File: src/rtl/mdu_if.sv
// Handshake and datapath bundle between the EX stage / ALU and the HI/LO sequencer.
// master = pipeline + ALU side, slave = mdu_sequencer.
interface mdu_if;
    logic        req_valid;
    logic [2:0]  req_op;
    logic [31:0] req_x;
    logic [31:0] req_y;
    logic        flush;
    logic        stall;
    logic [31:0] rd_data;
    logic [31:0] alu_x;
    logic [31:0] alu_y;
    logic [3:0]  alu_op;
    logic [31:0] alu_result;
    logic [31:0] alu_result2;
    logic [31:0] hi;
    logic [31:0] lo;
    logic        busy;
    logic        done;
    logic        div0;

    modport master (
        output req_valid, req_op, req_x, req_y, flush, alu_result, alu_result2,
        input  stall, rd_data, alu_x, alu_y, alu_op, hi, lo, busy, done, div0
    );

    modport slave (
        input  req_valid, req_op, req_x, req_y, flush, alu_result, alu_result2,
        output stall, rd_data, alu_x, alu_y, alu_op, hi, lo, busy, done, div0
    );
endinterface

File: src/rtl/mdu_sequencer.sv
// Multi-cycle MULT/DIV sequencer: holds ALU operands for a fixed latency, then
// commits Result2/Result into HI/LO. Also serves MTHI/MTLO/MFHI/MFLO.
module mdu_sequencer #(
    parameter int unsigned MUL_CYCLES = 4,
    parameter int unsigned DIV_CYCLES = 16
) (
    input logic  clk,
    input logic  rst,
    mdu_if.slave mdu
);
    localparam int unsigned MAX_CYCLES = (MUL_CYCLES > DIV_CYCLES) ? MUL_CYCLES : DIV_CYCLES;
    localparam int unsigned CNT_W      = $clog2(MAX_CYCLES + 1);

    localparam logic [2:0] OP_MULT = 3'd0;
    localparam logic [2:0] OP_DIV  = 3'd1;
    localparam logic [2:0] OP_MTHI = 3'd2;
    localparam logic [2:0] OP_MTLO = 3'd3;
    localparam logic [2:0] OP_MFHI = 3'd4;
    localparam logic [2:0] OP_MFLO = 3'd5;

    localparam logic [3:0] ALU_MULT = 4'd3;
    localparam logic [3:0] ALU_DIV  = 4'd4;
    localparam logic [3:0] ALU_IDLE = 4'd5;

    typedef enum logic [1:0] {
        S_IDLE = 2'd0,
        S_RUN  = 2'd1,
        S_WB   = 2'd2
    } state_t;

    state_t      state, state_nxt;
    logic [CNT_W-1:0] cnt, cnt_nxt;
    logic [31:0] hi_r, hi_nxt;
    logic [31:0] lo_r, lo_nxt;
    logic [31:0] alu_x_r, alu_x_nxt;
    logic [31:0] alu_y_r, alu_y_nxt;
    logic [3:0]  alu_op_r, alu_op_nxt;
    logic        busy_r, done_r, done_nxt, div0_r, div0_nxt;
    logic [CNT_W-1:0] lat_sel_c;

    assign lat_sel_c = (mdu.req_op == OP_DIV) ? CNT_W'(DIV_CYCLES) : CNT_W'(MUL_CYCLES);

    // State and datapath registers
    always_ff @(posedge clk or posedge rst) begin
        if (rst) begin
            state    <= S_IDLE;
            cnt      <= '0;
            hi_r     <= '0;
            lo_r     <= '0;
            alu_x_r  <= '0;
            alu_y_r  <= '0;
            alu_op_r <= ALU_IDLE;
            busy_r   <= 1'b0;
            done_r   <= 1'b0;
            div0_r   <= 1'b0;
        end else begin
            state    <= state_nxt;
            cnt      <= cnt_nxt;
            hi_r     <= hi_nxt;
            lo_r     <= lo_nxt;
            alu_x_r  <= alu_x_nxt;
            alu_y_r  <= alu_y_nxt;
            alu_op_r <= alu_op_nxt;
            busy_r   <= (state_nxt != S_IDLE);
            done_r   <= done_nxt;
            div0_r   <= div0_nxt;
        end
    end

    // Next-state and register-input logic; flush outranks every other event
    always_comb begin
        state_nxt  = state;
        cnt_nxt    = cnt;
        hi_nxt     = hi_r;
        lo_nxt     = lo_r;
        alu_x_nxt  = alu_x_r;
        alu_y_nxt  = alu_y_r;
        alu_op_nxt = alu_op_r;
        done_nxt   = 1'b0;
        div0_nxt   = 1'b0;

        unique case (state)
            S_IDLE: begin
                if (mdu.req_valid && !mdu.flush) begin
                    case (mdu.req_op)
                        OP_MULT, OP_DIV: begin
                            alu_x_nxt  = mdu.req_x;
                            alu_y_nxt  = mdu.req_y;
                            alu_op_nxt = (mdu.req_op == OP_DIV) ? ALU_DIV : ALU_MULT;
                            cnt_nxt    = lat_sel_c - CNT_W'(1);
                            state_nxt  = (lat_sel_c == CNT_W'(1)) ? S_WB : S_RUN;
                        end
                        OP_MTHI: hi_nxt = mdu.req_x;
                        OP_MTLO: lo_nxt = mdu.req_x;
                        default: ;
                    endcase
                end
            end
            S_RUN: begin
                if (mdu.flush) begin
                    state_nxt  = S_IDLE;
                    cnt_nxt    = '0;
                    alu_op_nxt = ALU_IDLE;
                end else begin
                    // RUN spans LAT-1 cycles so the write lands LAT cycles after acceptance
                    cnt_nxt = cnt - CNT_W'(1);
                    if (cnt == CNT_W'(1)) begin
                        state_nxt = S_WB;
                    end
                end
            end
            S_WB: begin
                state_nxt  = S_IDLE;
                cnt_nxt    = '0;
                alu_op_nxt = ALU_IDLE;
                if (!mdu.flush) begin
                    if (alu_op_r == ALU_DIV && alu_y_r == 32'd0) begin
                        div0_nxt = 1'b1;
                    end else begin
                        hi_nxt   = mdu.alu_result2;
                        lo_nxt   = mdu.alu_result;
                        done_nxt = 1'b1;
                    end
                end
            end
            default: state_nxt = S_IDLE;
        endcase
    end

    // Any HI/LO-class op waits behind an in-flight MULT/DIV to keep ordering
    assign mdu.stall   = mdu.req_valid && busy_r && (mdu.req_op <= OP_MFLO);
    assign mdu.rd_data = !mdu.req_valid          ? 32'd0 :
                         (mdu.req_op == OP_MFHI) ? hi_r  :
                         (mdu.req_op == OP_MFLO) ? lo_r  : 32'd0;

    assign mdu.alu_x  = alu_x_r;
    assign mdu.alu_y  = alu_y_r;
    assign mdu.alu_op = alu_op_r;
    assign mdu.hi     = hi_r;
    assign mdu.lo     = lo_r;
    assign mdu.busy   = busy_r;
    assign mdu.done   = done_r;
    assign mdu.div0   = div0_r;
endmodule

File: src/flat_wrapper.sv
// flat-port wrapper written by rule: the top's interface ports become plain ports
module mdu_sequencer_flat 
#(
    parameter int unsigned MUL_CYCLES = 4,
    parameter int unsigned DIV_CYCLES = 16
)
  (clk, rst, mdu_req_valid, mdu_req_op, mdu_req_x, mdu_req_y, mdu_flush, mdu_alu_result, mdu_alu_result2, mdu_stall, mdu_rd_data, mdu_alu_x, mdu_alu_y, mdu_alu_op, mdu_hi, mdu_lo, mdu_busy, mdu_done, mdu_div0);
  mdu_if mdu_i ();
  input logic clk;
  input logic rst;
  input wire logic [$bits(mdu_i.req_valid)-1:0] mdu_req_valid;
  input wire logic [$bits(mdu_i.req_op)-1:0] mdu_req_op;
  input wire logic [$bits(mdu_i.req_x)-1:0] mdu_req_x;
  input wire logic [$bits(mdu_i.req_y)-1:0] mdu_req_y;
  input wire logic [$bits(mdu_i.flush)-1:0] mdu_flush;
  input wire logic [$bits(mdu_i.alu_result)-1:0] mdu_alu_result;
  input wire logic [$bits(mdu_i.alu_result2)-1:0] mdu_alu_result2;
  output wire logic [$bits(mdu_i.stall)-1:0] mdu_stall;
  output wire logic [$bits(mdu_i.rd_data)-1:0] mdu_rd_data;
  output wire logic [$bits(mdu_i.alu_x)-1:0] mdu_alu_x;
  output wire logic [$bits(mdu_i.alu_y)-1:0] mdu_alu_y;
  output wire logic [$bits(mdu_i.alu_op)-1:0] mdu_alu_op;
  output wire logic [$bits(mdu_i.hi)-1:0] mdu_hi;
  output wire logic [$bits(mdu_i.lo)-1:0] mdu_lo;
  output wire logic [$bits(mdu_i.busy)-1:0] mdu_busy;
  output wire logic [$bits(mdu_i.done)-1:0] mdu_done;
  output wire logic [$bits(mdu_i.div0)-1:0] mdu_div0;
  assign mdu_i.req_valid = mdu_req_valid;
  assign mdu_i.req_op = mdu_req_op;
  assign mdu_i.req_x = mdu_req_x;
  assign mdu_i.req_y = mdu_req_y;
  assign mdu_i.flush = mdu_flush;
  assign mdu_i.alu_result = mdu_alu_result;
  assign mdu_i.alu_result2 = mdu_alu_result2;
  assign mdu_stall = mdu_i.stall;
  assign mdu_rd_data = mdu_i.rd_data;
  assign mdu_alu_x = mdu_i.alu_x;
  assign mdu_alu_y = mdu_i.alu_y;
  assign mdu_alu_op = mdu_i.alu_op;
  assign mdu_hi = mdu_i.hi;
  assign mdu_lo = mdu_i.lo;
  assign mdu_busy = mdu_i.busy;
  assign mdu_done = mdu_i.done;
  assign mdu_div0 = mdu_i.div0;
  mdu_sequencer #(.MUL_CYCLES(MUL_CYCLES), .DIV_CYCLES(DIV_CYCLES)) u_core (.clk(clk), .rst(rst), .mdu(mdu_i));
endmodule
File: config.mk
export PLATFORM = asap7
export DESIGN_NAME = mdu_sequencer_flat
export DESIGN_NICKNAME = d
export VERILOG_FILES = /design/src/rtl/mdu_if.sv /design/src/rtl/mdu_sequencer.sv /design/src/flat_wrapper.sv
export SDC_FILE = /design/constraint.sdc
export NUM_CORES = 1
export LEC_CHECK = 0
export BUFFER_PORTS_ARGS = -buffer_cell BUFx2_ASAP7_75t_R
export CORE_MARGIN = 1
export CORE_UTILIZATION = 53
export CORNER = TC
export CTS_BUF_LIST = BUFx4_ASAP7_75t_R BUFx8_ASAP7_75t_R
export CTS_CLUSTER_DIAMETER = 20
export DETAILED_ROUTE_END_ITERATION = 8
export GPL_ROUTABILITY_DRIVEN = 0
export MAX_ROUTING_LAYER = M5
export PLACE_DENSITY = 0.93
export REMOVE_ABC_BUFFERS = 1
export SLEW_MARGIN = 20
export SYNTH_ARGS = -nofsm -noshare
export SYNTH_HDL_FRONTEND = slang
export SYNTH_SLANG_ARGS = --single-unit
File: constraint.sdc
# times in ps, capacitances in fF
create_clock -name clk -period 640 [get_ports clk]
set_input_delay 64 -clock clk [delete_from_list [all_inputs] [get_ports clk]]
set_output_delay 64 -clock clk [all_outputs]
set_load 2 [all_outputs]
==> results of run 1 <==
==> kinds of logic (layout without fill, tap and decap cells) <==
logic type	count (synthesis)	in the layout	share of synthesized area
buffers and inverters	211	486	0.105
other	2	142	0.000785
DFF	141	141	0.479
and+or+nand+nor	166	166	0.134
AOI/OAI and AO/OA	311	311	0.281
==> registers in the layout, summed over array words and instances (netlist names) <==
name               count
u_core.cnt             5
u_core.mdu.alu_op      3
u_core.mdu.alu_x      32
u_core.mdu.alu_y      32
u_core.mdu.busy        1
u_core.mdu.div0        1
u_core.mdu.done        1
u_core.mdu.hi         32
u_core.mdu.lo         32
u_core.state           2
==> metrics by stage <==
stage / util / setup slack [ps] / std cells
CTS: 0.688 / 221 / 1352
finish: 0.688 / 217 / 1352
floorplan: - / 37.9 / 906
detailed placement: 0.668 / 215 / 1322
global placement: 0.668 / 218 / 1322
global route: 0.688 / 205 / 1352
==> cells in the mapped netlist (6+ instances only) <==
cell / instances
INVx1: 146
DFFASRHQNx1: 141
NAND2x1: 6
BUFx2: 52
AND5x1: 6
OA21x2: 131
BUFx6f: 6
BUFx3: 7
OAI22x1: 32
AND3x1: 6
AND4x1: 6
AO21x1: 136
AND2x2: 67
OR3x1: 68
==> worst paths after layout <==
check                                     startpoint                                to  slack (ps)  cells past startpoint
setup / recovery           u_core.state[1]$_DFF_PP0_     u_core.mdu.hi[23]$_DFFE_PP0P_         217                      6
hold / removal                                   rst  u_core.mdu.alu_y[29]$_DFFE_PP0P_          -2                      2
setup reg to reg           u_core.state[1]$_DFF_PP0_     u_core.mdu.hi[23]$_DFFE_PP0P_         217                      6
hold reg to reg            u_core.cnt[3]$_DFFE_PP0P_         u_core.cnt[3]$_DFFE_PP0P_          63                      1
max in group asynchronous                        rst     u_core.mdu.hi[30]$_DFFE_PP0P_         489                      3
min in group clk                       mdu_req_y[16]  u_core.mdu.alu_y[16]$_DFFE_PP0P_           8                      2
==> area by class of cell <==
cell class | instances | area (µm²) | area share
sequential | 141 | 53.5 | 0.375
tap | 106 | 3.09 | 0.0217
clock buffer | 19 | 3.25 | 0.0228
tie | 142 | 6.21 | 0.0436
clock inverter | 11 | 0.846 | 0.00594
multi-input combinational | 477 | 46.3 | 0.325
timing repair buffer | 310 | 22.8 | 0.160
inverter | 146 | 6.43 | 0.0451
==> power groups by stage <==
stage	logic (µW)	clock network, µW	registers [µW]
finish	412	204	419
global route	429	213	423
CTS	412	205	418
detailed placement	410	0	424
global placement	406	0	421
floorplan	270	0	419
==> layer usage <==
metal  global-route usage  share of wire  vias to the layer above
M1                      -              -                     3412
M2                  0.281           0.29                     4968
M3                  0.269           0.48                      948
M4                 0.0437           0.14                      257
M5                 0.0628          0.084                        0
M6                      -              0                        0
M7                      -              0                        -
==> worst reg2reg max path, stage by stage (launching register included) <==
cell	delay, ps
DFFASRHQNx1	59
BUFx6f	51
INVx1	43
OR5x1	45
OA21x2	63
NOR2x2	94
OA21x2	50
==> flow_summary.ini, run 1 <==
[status]
status = finished, violations left
violations = hold timing

[timing]
tightest_slew_ps = 273
period_needed_ps = 423
holdWs_ps = -1.80
clock-skew-final_ps = 4.61
max_clock_freq_mhz = 2370
slew_viol_final = 0
fin_setup_tns_ps = 0
max_slew_margin = 0.146
setup_viol = 0
finalCritPeriodShare = 0.660
rsz0062_at_grt = false
hold_viol = 2

[cts]
path_clk_slew_ps = 17
cts_tree = built
ctsResizeCount = 0
cts_hold_buf = 0
cts_buffers = 17
cts-root-buf = BUFx4
cts.path.max_buffers = 2
ctsHtreeMaxLevel = 4
clock-sinks = 141
postCtsSetupBuffers = 0
clk_latency_ps = 78

[place]
port_buffers = 301
dpl.hpwl_mm = 2.17
placed_cell_area_um2 = 138

[route]
routedLengthm2_um = 885
drt-total-wl_mm = 3.03
avgViaCountPerCell = 7.09
drt_iter0_drc = 235
drc_errors = 0
ant_nets = 0
dr.pass1.iters = 4
vias = 9585
wl_m4_um = 433
m3_wirelength_mm = 1.46
wl_per_cell_um = 2.24

[critical_path]
critPathCaptureType = flop
crit_arrival_ps = 480
path_class = reg2reg
crit_chain = BUFx6f, INVx1, OR5x1, OA21x2, NOR2x2, OA21x2
cp.required_ps = 697
cp-start-kind = flop
crit_top_cell = OA21x2
cp_top_family = simple AND/OR/NAND/NOR gates
cp_max_fo = 73
critPathBufInv = 2
crit_path_top_delay_cell = NOR2x2
crit_path_max_incr_delay_ps = 91

[die]
start_util = 0.538
die_area_um2 = 272
die_y_um = 16.5
io_pins = 303
die_x_um = 16.5
core-area_um2 = 207
num_rows = 53

[cells_and_area]
drive_gt1_frac = 0.437
diodes = 0
layout_commonest_cell = BUFx2
final_cell_mix = BUFx2 (301), INVx1 (145), DFFASRHQNx1 (141), TIEHIx1 (141), AO21x1 (136)
area_growth_syn_to_layout_pct = 27.7
fill_cells = 1049
fin_nets = 1370
final_area_um2 = 142

[grt]
track_usage = 0.173
grt_max_degree = 79
grt_pass1_wl_mm = 4.54
globalRouteOverflowTotal = 0
grt_pass1_vias = 8967

[hold_path]
hold_class = in2async

[power_and_ir_drop]
p_int_uw = 674
pwr-share-seq = 0.404
swShare = 0.348
clockPowerShare = 0.197
ir_worst_vdd_uv = 2410
cellLeakagePower_uw = 0.101
power_uw = 1040
combinationalPowerShare = 0.398
p_sw_uw = 361
p_per_area_mw_per_mm2 = 7270

[logic_synthesis]
yosys-top-cells-area = DFFASRHQNx1 (48%), OA21x2 (12%), AO21x1 (11%)
syn-cell-area_um2 = 111
syn_area_per_cell_um2 = 0.134
ys_ff_latch = 141
synth_cells = 831
yosysTopAreaCell = DFFASRHQNx1
yosysTopAreaCellShare = 0.479
ys_warn_count = 1
async_flop_share = 1.00
synth-main-ff-cell = DFFASRHQNx1
ys_seq_area_frac = 0.479
yosysUniqueCellTypes = 25

[job]
cap_violations = 0
(Power assumes the default switching activity.)
==> run 2: changes to the inputs <==
Settings changed: ABC_AREA set to 1, CORE_UTILIZATION 53 to 49, PLACE_DENSITY 0.93 to 0.89.
Clock period 640 ps to 350 ps, I/O delays scaled along.
==> flow_summary.ini, run 2 <==
[status]
status = finished, final reports clean

[route]
drt_iter0_drc = 302
ant_nets = 0
drt-total-wl_mm = 3.64
wl_per_cell_um = 2.15
vias = 11300
dr.pass1.iters = 4
drc_errors = 0
avgViaCountPerCell = 6.69

[timing]
max_slew_margin = 0.486
period_needed_ps = 318
fin_setup_tns_ps = 0
tightest_slew_ps = 165
hold_viol = 0
rsz0062_at_grt = false
setup_viol = 0
finalCritPeriodShare = 0.909
clock-skew-final_ps = 7.58
slew_viol_final = 0
max_clock_freq_mhz = 3140

[critical_path]
cp-start-kind = flop
path_class = reg2reg
critPathCaptureType = flop
cp.required_ps = 410
cp_max_fo = 45
crit_arrival_ps = 378

[logic_synthesis]
synth-simple-area-share = 0.277
synth_common_cells = DFFASRHQNx1 (141), INVx1 (138), AND2x2 (135)
ys_ff_latch = 141
synth_cells = 940
ys_seq_area_frac = 0.426
async_flop_share = 1.00
synth-main-ff-cell = DFFASRHQNx1
yosys-top-cells-area = DFFASRHQNx1 (43%), AND2x2 (9.4%), AO21x1 (9.1%)
synth_most_common_cell = DFFASRHQNx1
synth_compound_area_frac = 0.197
synth_comb_area_leader = simple AND/OR/NAND/NOR gates
yosys.area_share.xor_xnor = 0.00256
yosysTopAreaCellShare = 0.426
syn-cell-area_um2 = 125
ys_warn_count = 1
yosysUniqueCellTypes = 36
yosysTopAreaCell = DFFASRHQNx1
synth-adder-area-share = 0
syn_area_per_cell_um2 = 0.133

[cts]
path_clk_slew_ps = 18
cts.path.max_buffers = 2
postCtsSetupBuffers = 0
cts-root-buf = BUFx4
clock-sinks = 141
cts_tree = built
ctsHtreeMaxLevel = 4
cts_buffers = 17
clk_latency_ps = 82

[die]
start_util = 0.503
die_area_um2 = 324
die_x_um = 18.0
num_rows = 58
die_y_um = 18.0
core-area_um2 = 249
io_pins = 303

[place]
dpl.hpwl_mm = 2.45
port_buffers = 301

[grt]
grt_pass1_wl_mm = 5.63
grt_pass1_vias = 10900
grt_max_degree = 52
track_usage = 0.178
globalRouteOverflowTotal = 0

[power_and_ir_drop]
p_per_area_mw_per_mm2 = 11200
cellLeakagePower_uw = 0.125
power_uw = 1950
ir_worst_vdd_uv = 5090

[hold_path]
hold_class = in2reg

[cells_and_area]
fin_nets = 1698
drive_gt1_frac = 0.490
diodes = 0
area_growth_syn_to_layout_pct = 38.3
layout_commonest_cell = BUFx2
final_cell_mix = BUFx2 (500), DFFASRHQNx1 (141), TIEHIx1 (141)

[job]
cap_violations = 0
## run 2: cell types whose count changed in the layout (fill, tap and decap cells not counted), sizes merged, moves of 30 or more
cell and delta:
AND2 +68, OA21 -127, OR3 -64, NOR2 +147
OAI22 -31, AOI21 +59, BUF +210, AO32 +30
## run 2: area by class of cell
class / count / area (µm²)
Fill cell: 1125 / 76.0
Multi-Input combinational cell: 591 / 59.8
Sequential cell: 141 / 53.5
Timing Repair Buffer: 521 / 39.0
Inverter: 149 / 6.77
Tie cell: 142 / 6.21
Tap cell: 116 / 3.38
Clock buffer: 18 / 3.00
Clock inverter: 14 / 1.79
## run 2: cells by family after synthesis
kind of cell           count (synthesis)
AO/OA/AOI/OAI                        244
XOR/XNOR                               2
buffers and inverters                206
flip-flops                           141
other                                  2
AND/OR/NAND/NOR                      345
## run 2: path summary, 6_finish.rpt
path | cells after the start | slack [ps] | start | end
setup / recovery | 7 | 32 | u_core.state[1]$_DFF_PP0_ | u_core.mdu.hi[11]$_DFFE_PP0P_
hold reg to reg | 1 | 66 | u_core.cnt[4]$_DFFE_PP0P_ | u_core.cnt[4]$_DFFE_PP0P_
hold / removal | 4 | 3 | mdu_req_op[0] | u_core.mdu.alu_op[2]$_DFFE_PP1P_
min in group asynchronous | 5 | 19 | rst | u_core.mdu.alu_y[12]$_DFFE_PP0P_
setup reg to reg | 7 | 32 | u_core.state[1]$_DFF_PP0_ | u_core.mdu.hi[11]$_DFFE_PP0P_
max in group asynchronous | 6 | 200 | rst | u_core.mdu.alu_y[17]$_DFFE_PP0P_
## run 2: through the flow
step | instances | utilization | hold WS, ps | setup WS, ps | instance area (µm²)
final | 1692 | 0.695 | 3.31 | 31.9 | 173
after global routing | 1692 | 0.695 | 1.47 | 20.9 | 173
after CTS | 1688 | 0.694 | 0.0551 | 39.1 | 173
after detailed placement | 1461 | 0.618 | 58.1 | 40.0 | 154
after global placement | 1461 | 0.618 | 58.3 | 46.1 | 154
after floorplan | 1023 | - | 34.0 | -223 | 126
## run 2: worst max-delay path, cell delays in order, from the launching register on
cell and delay (ps):
DFFASRHQNx1 74, INVx2 22, NAND2x2 31, INVx2 27, BUFx3 58, AO21x1 41, NOR2x2 17, NOR2x2 11
## run 2: where the power goes
part | switching [µW] | internal (µW) | leakage [µW]
Clock | 212 | 187 | 0.00573
Sequential | 69.8 | 610 | 0.0247
Combinational | 471 | 399 | 0.0945
## run 2: routing by layer
metal | global-route usage | wire, µm | part of all wire
M7 | - | 0 | 0
M6 | - | 0 | 0
M5 | 0.0440 | 184 | 0.051
M4 | 0.0451 | 612 | 0.17
M3 | 0.289 | 1820 | 0.50
M2 | 0.288 | 1030 | 0.28
## run 2: what timing repair did
action | 4_1_cts | 5_1_grt
hold endpoints to repair | 172 | 4
setup endpoints to repair | 0 | 0
hold buffers | 195 | 4
resized for setup | 0 | 0
==> run 3: changes to the inputs <==
Settings changed: ABC_AREA 1 to unset, CORE_UTILIZATION 49 to 48.
==> flow_summary.ini, run 3 (same netlist as run 1, synthesis figures left out) <==
[status]
status = finished, final reports clean

[die]
io_pins = 303
start_util = 0.486
die_x_um = 17.2
die_y_um = 17.2
num_rows = 56
core-area_um2 = 229
die_area_um2 = 297

[cells_and_area]
area_growth_syn_to_layout_pct = 38.5
regArea_um2 = 53.5
fill_cells = 1050
diodes = 0
multi_input_area_um2 = 46.3
fin_nets = 1521
final_cell_mix = BUFx2 (435), INVx1 (145), DFFASRHQNx1 (141), TIEHIx1 (141), AO21x1 (136)
final_area_um2 = 154
final_cells = 1511
drive_gt1_frac = 0.499
layout_commonest_cell = BUFx2

[place]
placed_cell_area_um2 = 140
dpl.hpwl_mm = 2.35
dp.cells = 1345
port_buffers = 301

[critical_path]
cp_max_fo = 32
r2r_setup_slack_ps = 22
cp.required_ps = 420
setup.worst_path.end = u_core.mdu.hi[1]$_DFFE_PP0P_
crit_arrival_ps = 398
path_class = reg2reg
timing.rr.start = u_core.mdu.alu_y[30]$_DFFE_PP0P_
rr_endpoint = u_core.mdu.hi[1]$_DFFE_PP0P_
startpoint = u_core.mdu.alu_y[30]$_DFFE_PP0P_
cp-start-kind = flop
r2r_cells = 6
critPathCaptureType = flop

[cts]
cts-root-buf = BUFx4
clock-sinks = 141
cts_tree = built
cts_buffers = 17
ctsHtreeMaxLevel = 4
clk_latency_ps = 78
path_clk_slew_ps = 18
cts.path.max_buffers = 2

[timing]
clock-skew-final_ps = 4.98
rsz0062_at_grt = false
period_needed_ps = 328
finalCritPeriodShare = 0.937
max_clock_freq_mhz = 3050
slew_viol_final = 0
max_slew_margin = 0.474
tightest_slew_ps = 168
hold_viol = 0
setup_viol = 0

[hold_path]
hold_class = in2reg

[route]
vias = 10300
wl_per_cell_um = 2.22
drt-total-wl_mm = 3.35
dr.pass1.iters = 4
ant_nets = 0
avgViaCountPerCell = 6.85
drt_iter0_drc = 235
drc_errors = 0

[grt]
globalRouteOverflowTotal = 0
grt_pass1_wl_mm = 5.10
grt_pass1_vias = 9932
grt_max_degree = 57
track_usage = 0.175

[power_and_ir_drop]
ir_worst_vdd_uv = 4310
p_per_area_mw_per_mm2 = 12500
cellLeakagePower_uw = 0.114

[job]
cap_violations = 0
-- run 3: changes by cell type in the layout (fill, tap and decap cells not counted), sizes merged, moves of 27 or more --
cell	change
OAI22	+31
OA21	+127
NAND2	-27
BUF	-59
AO32	-30
AOI21	-59
AND2	-68
NOR2	-147
OR3	+64
-- run 3: worst min-delay path by stage --
stage	from	endpoint	cells past startpoint
after floorplan	mdu_flush	u_core.mdu.done$_DFF_PP0_	2
after global placement	u_core.mdu.alu_op[2]$_DFFE_PP1P_	u_core.mdu.alu_op[2]$_DFFE_PP1P_	1
after detailed placement	u_core.mdu.alu_op[2]$_DFFE_PP1P_	u_core.mdu.alu_op[2]$_DFFE_PP1P_	1
after CTS	mdu_flush	u_core.mdu.div0$_DFF_PP0_	4
after global routing	mdu_flush	u_core.mdu.div0$_DFF_PP0_	4
final	mdu_flush	u_core.mdu.div0$_DFF_PP0_	4
-- run 3: critical path, stage by stage (launching register included) --
cell and delay [ps]:
DFFASRHQNx1 62, AND4x1 32, AND5x1 45, AND4x2 42
OA21x2 32, NOR2x2 51, OA21x2 46
-- run 3: routing by layer --
layer / share of wire / up-vias / wire (µm) / GRT usage
M7: 0 / - / 0 / -
M6: 0 / 0 / 0 / -
M5: 0.075 / 0 / 250 / 0.0621
M4: 0.12 / 246 / 404 / 0.0349
M3: 0.50 / 948 / 1690 / 0.286
M2: 0.30 / 5434 / 1010 / 0.274
M1: - / 3716 / - / -
-- run 3: through the flow --
stage / util / total power (µW) / hold slack (ps) / setup TNS, ps / worst slack (ps)
3_5_place_dp: 0.612 / 1530 / 59.1 / 0 / 32.5
4_1_cts: 0.673 / 1930 / 4.77 / 0 / 26.8
6_report: 0.673 / 1940 / 7.15 / 0 / 22.1
5_1_grt: 0.673 / 1990 / 4.76 / 0 / 18.2
2_1_floorplan: - / 1260 / 41.9 / -36191 / -242
3_3_place_gp: 0.612 / 1520 / 58.3 / 0 / 37.5
-- run 3: area by class of cell --
type	instances	area share
Tie cell	142	0.0402
Multi-Input combinational cell	477	0.300
Inverter	146	0.0416
Timing Repair Buffer	461	0.224
Clock buffer	19	0.0201
Clock inverter	13	0.00736
Sequential cell	141	0.346
Tap cell	112	0.0211
-- run 3: what timing repair did --
item,CTS,global route
setup buffers,0,0
hold buffers,134,0
gates resized for setup,0,0
endpoints found under the hold margin,119,0
-- run 3: power by group --
group | internal (µW) | total (µW) | switching, µW
Sequential | 661 | 765 | 104
Combinational | 403 | 787 | 383
Clock | 187 | 383 | 197
Total | 1250 | 1940 | 684
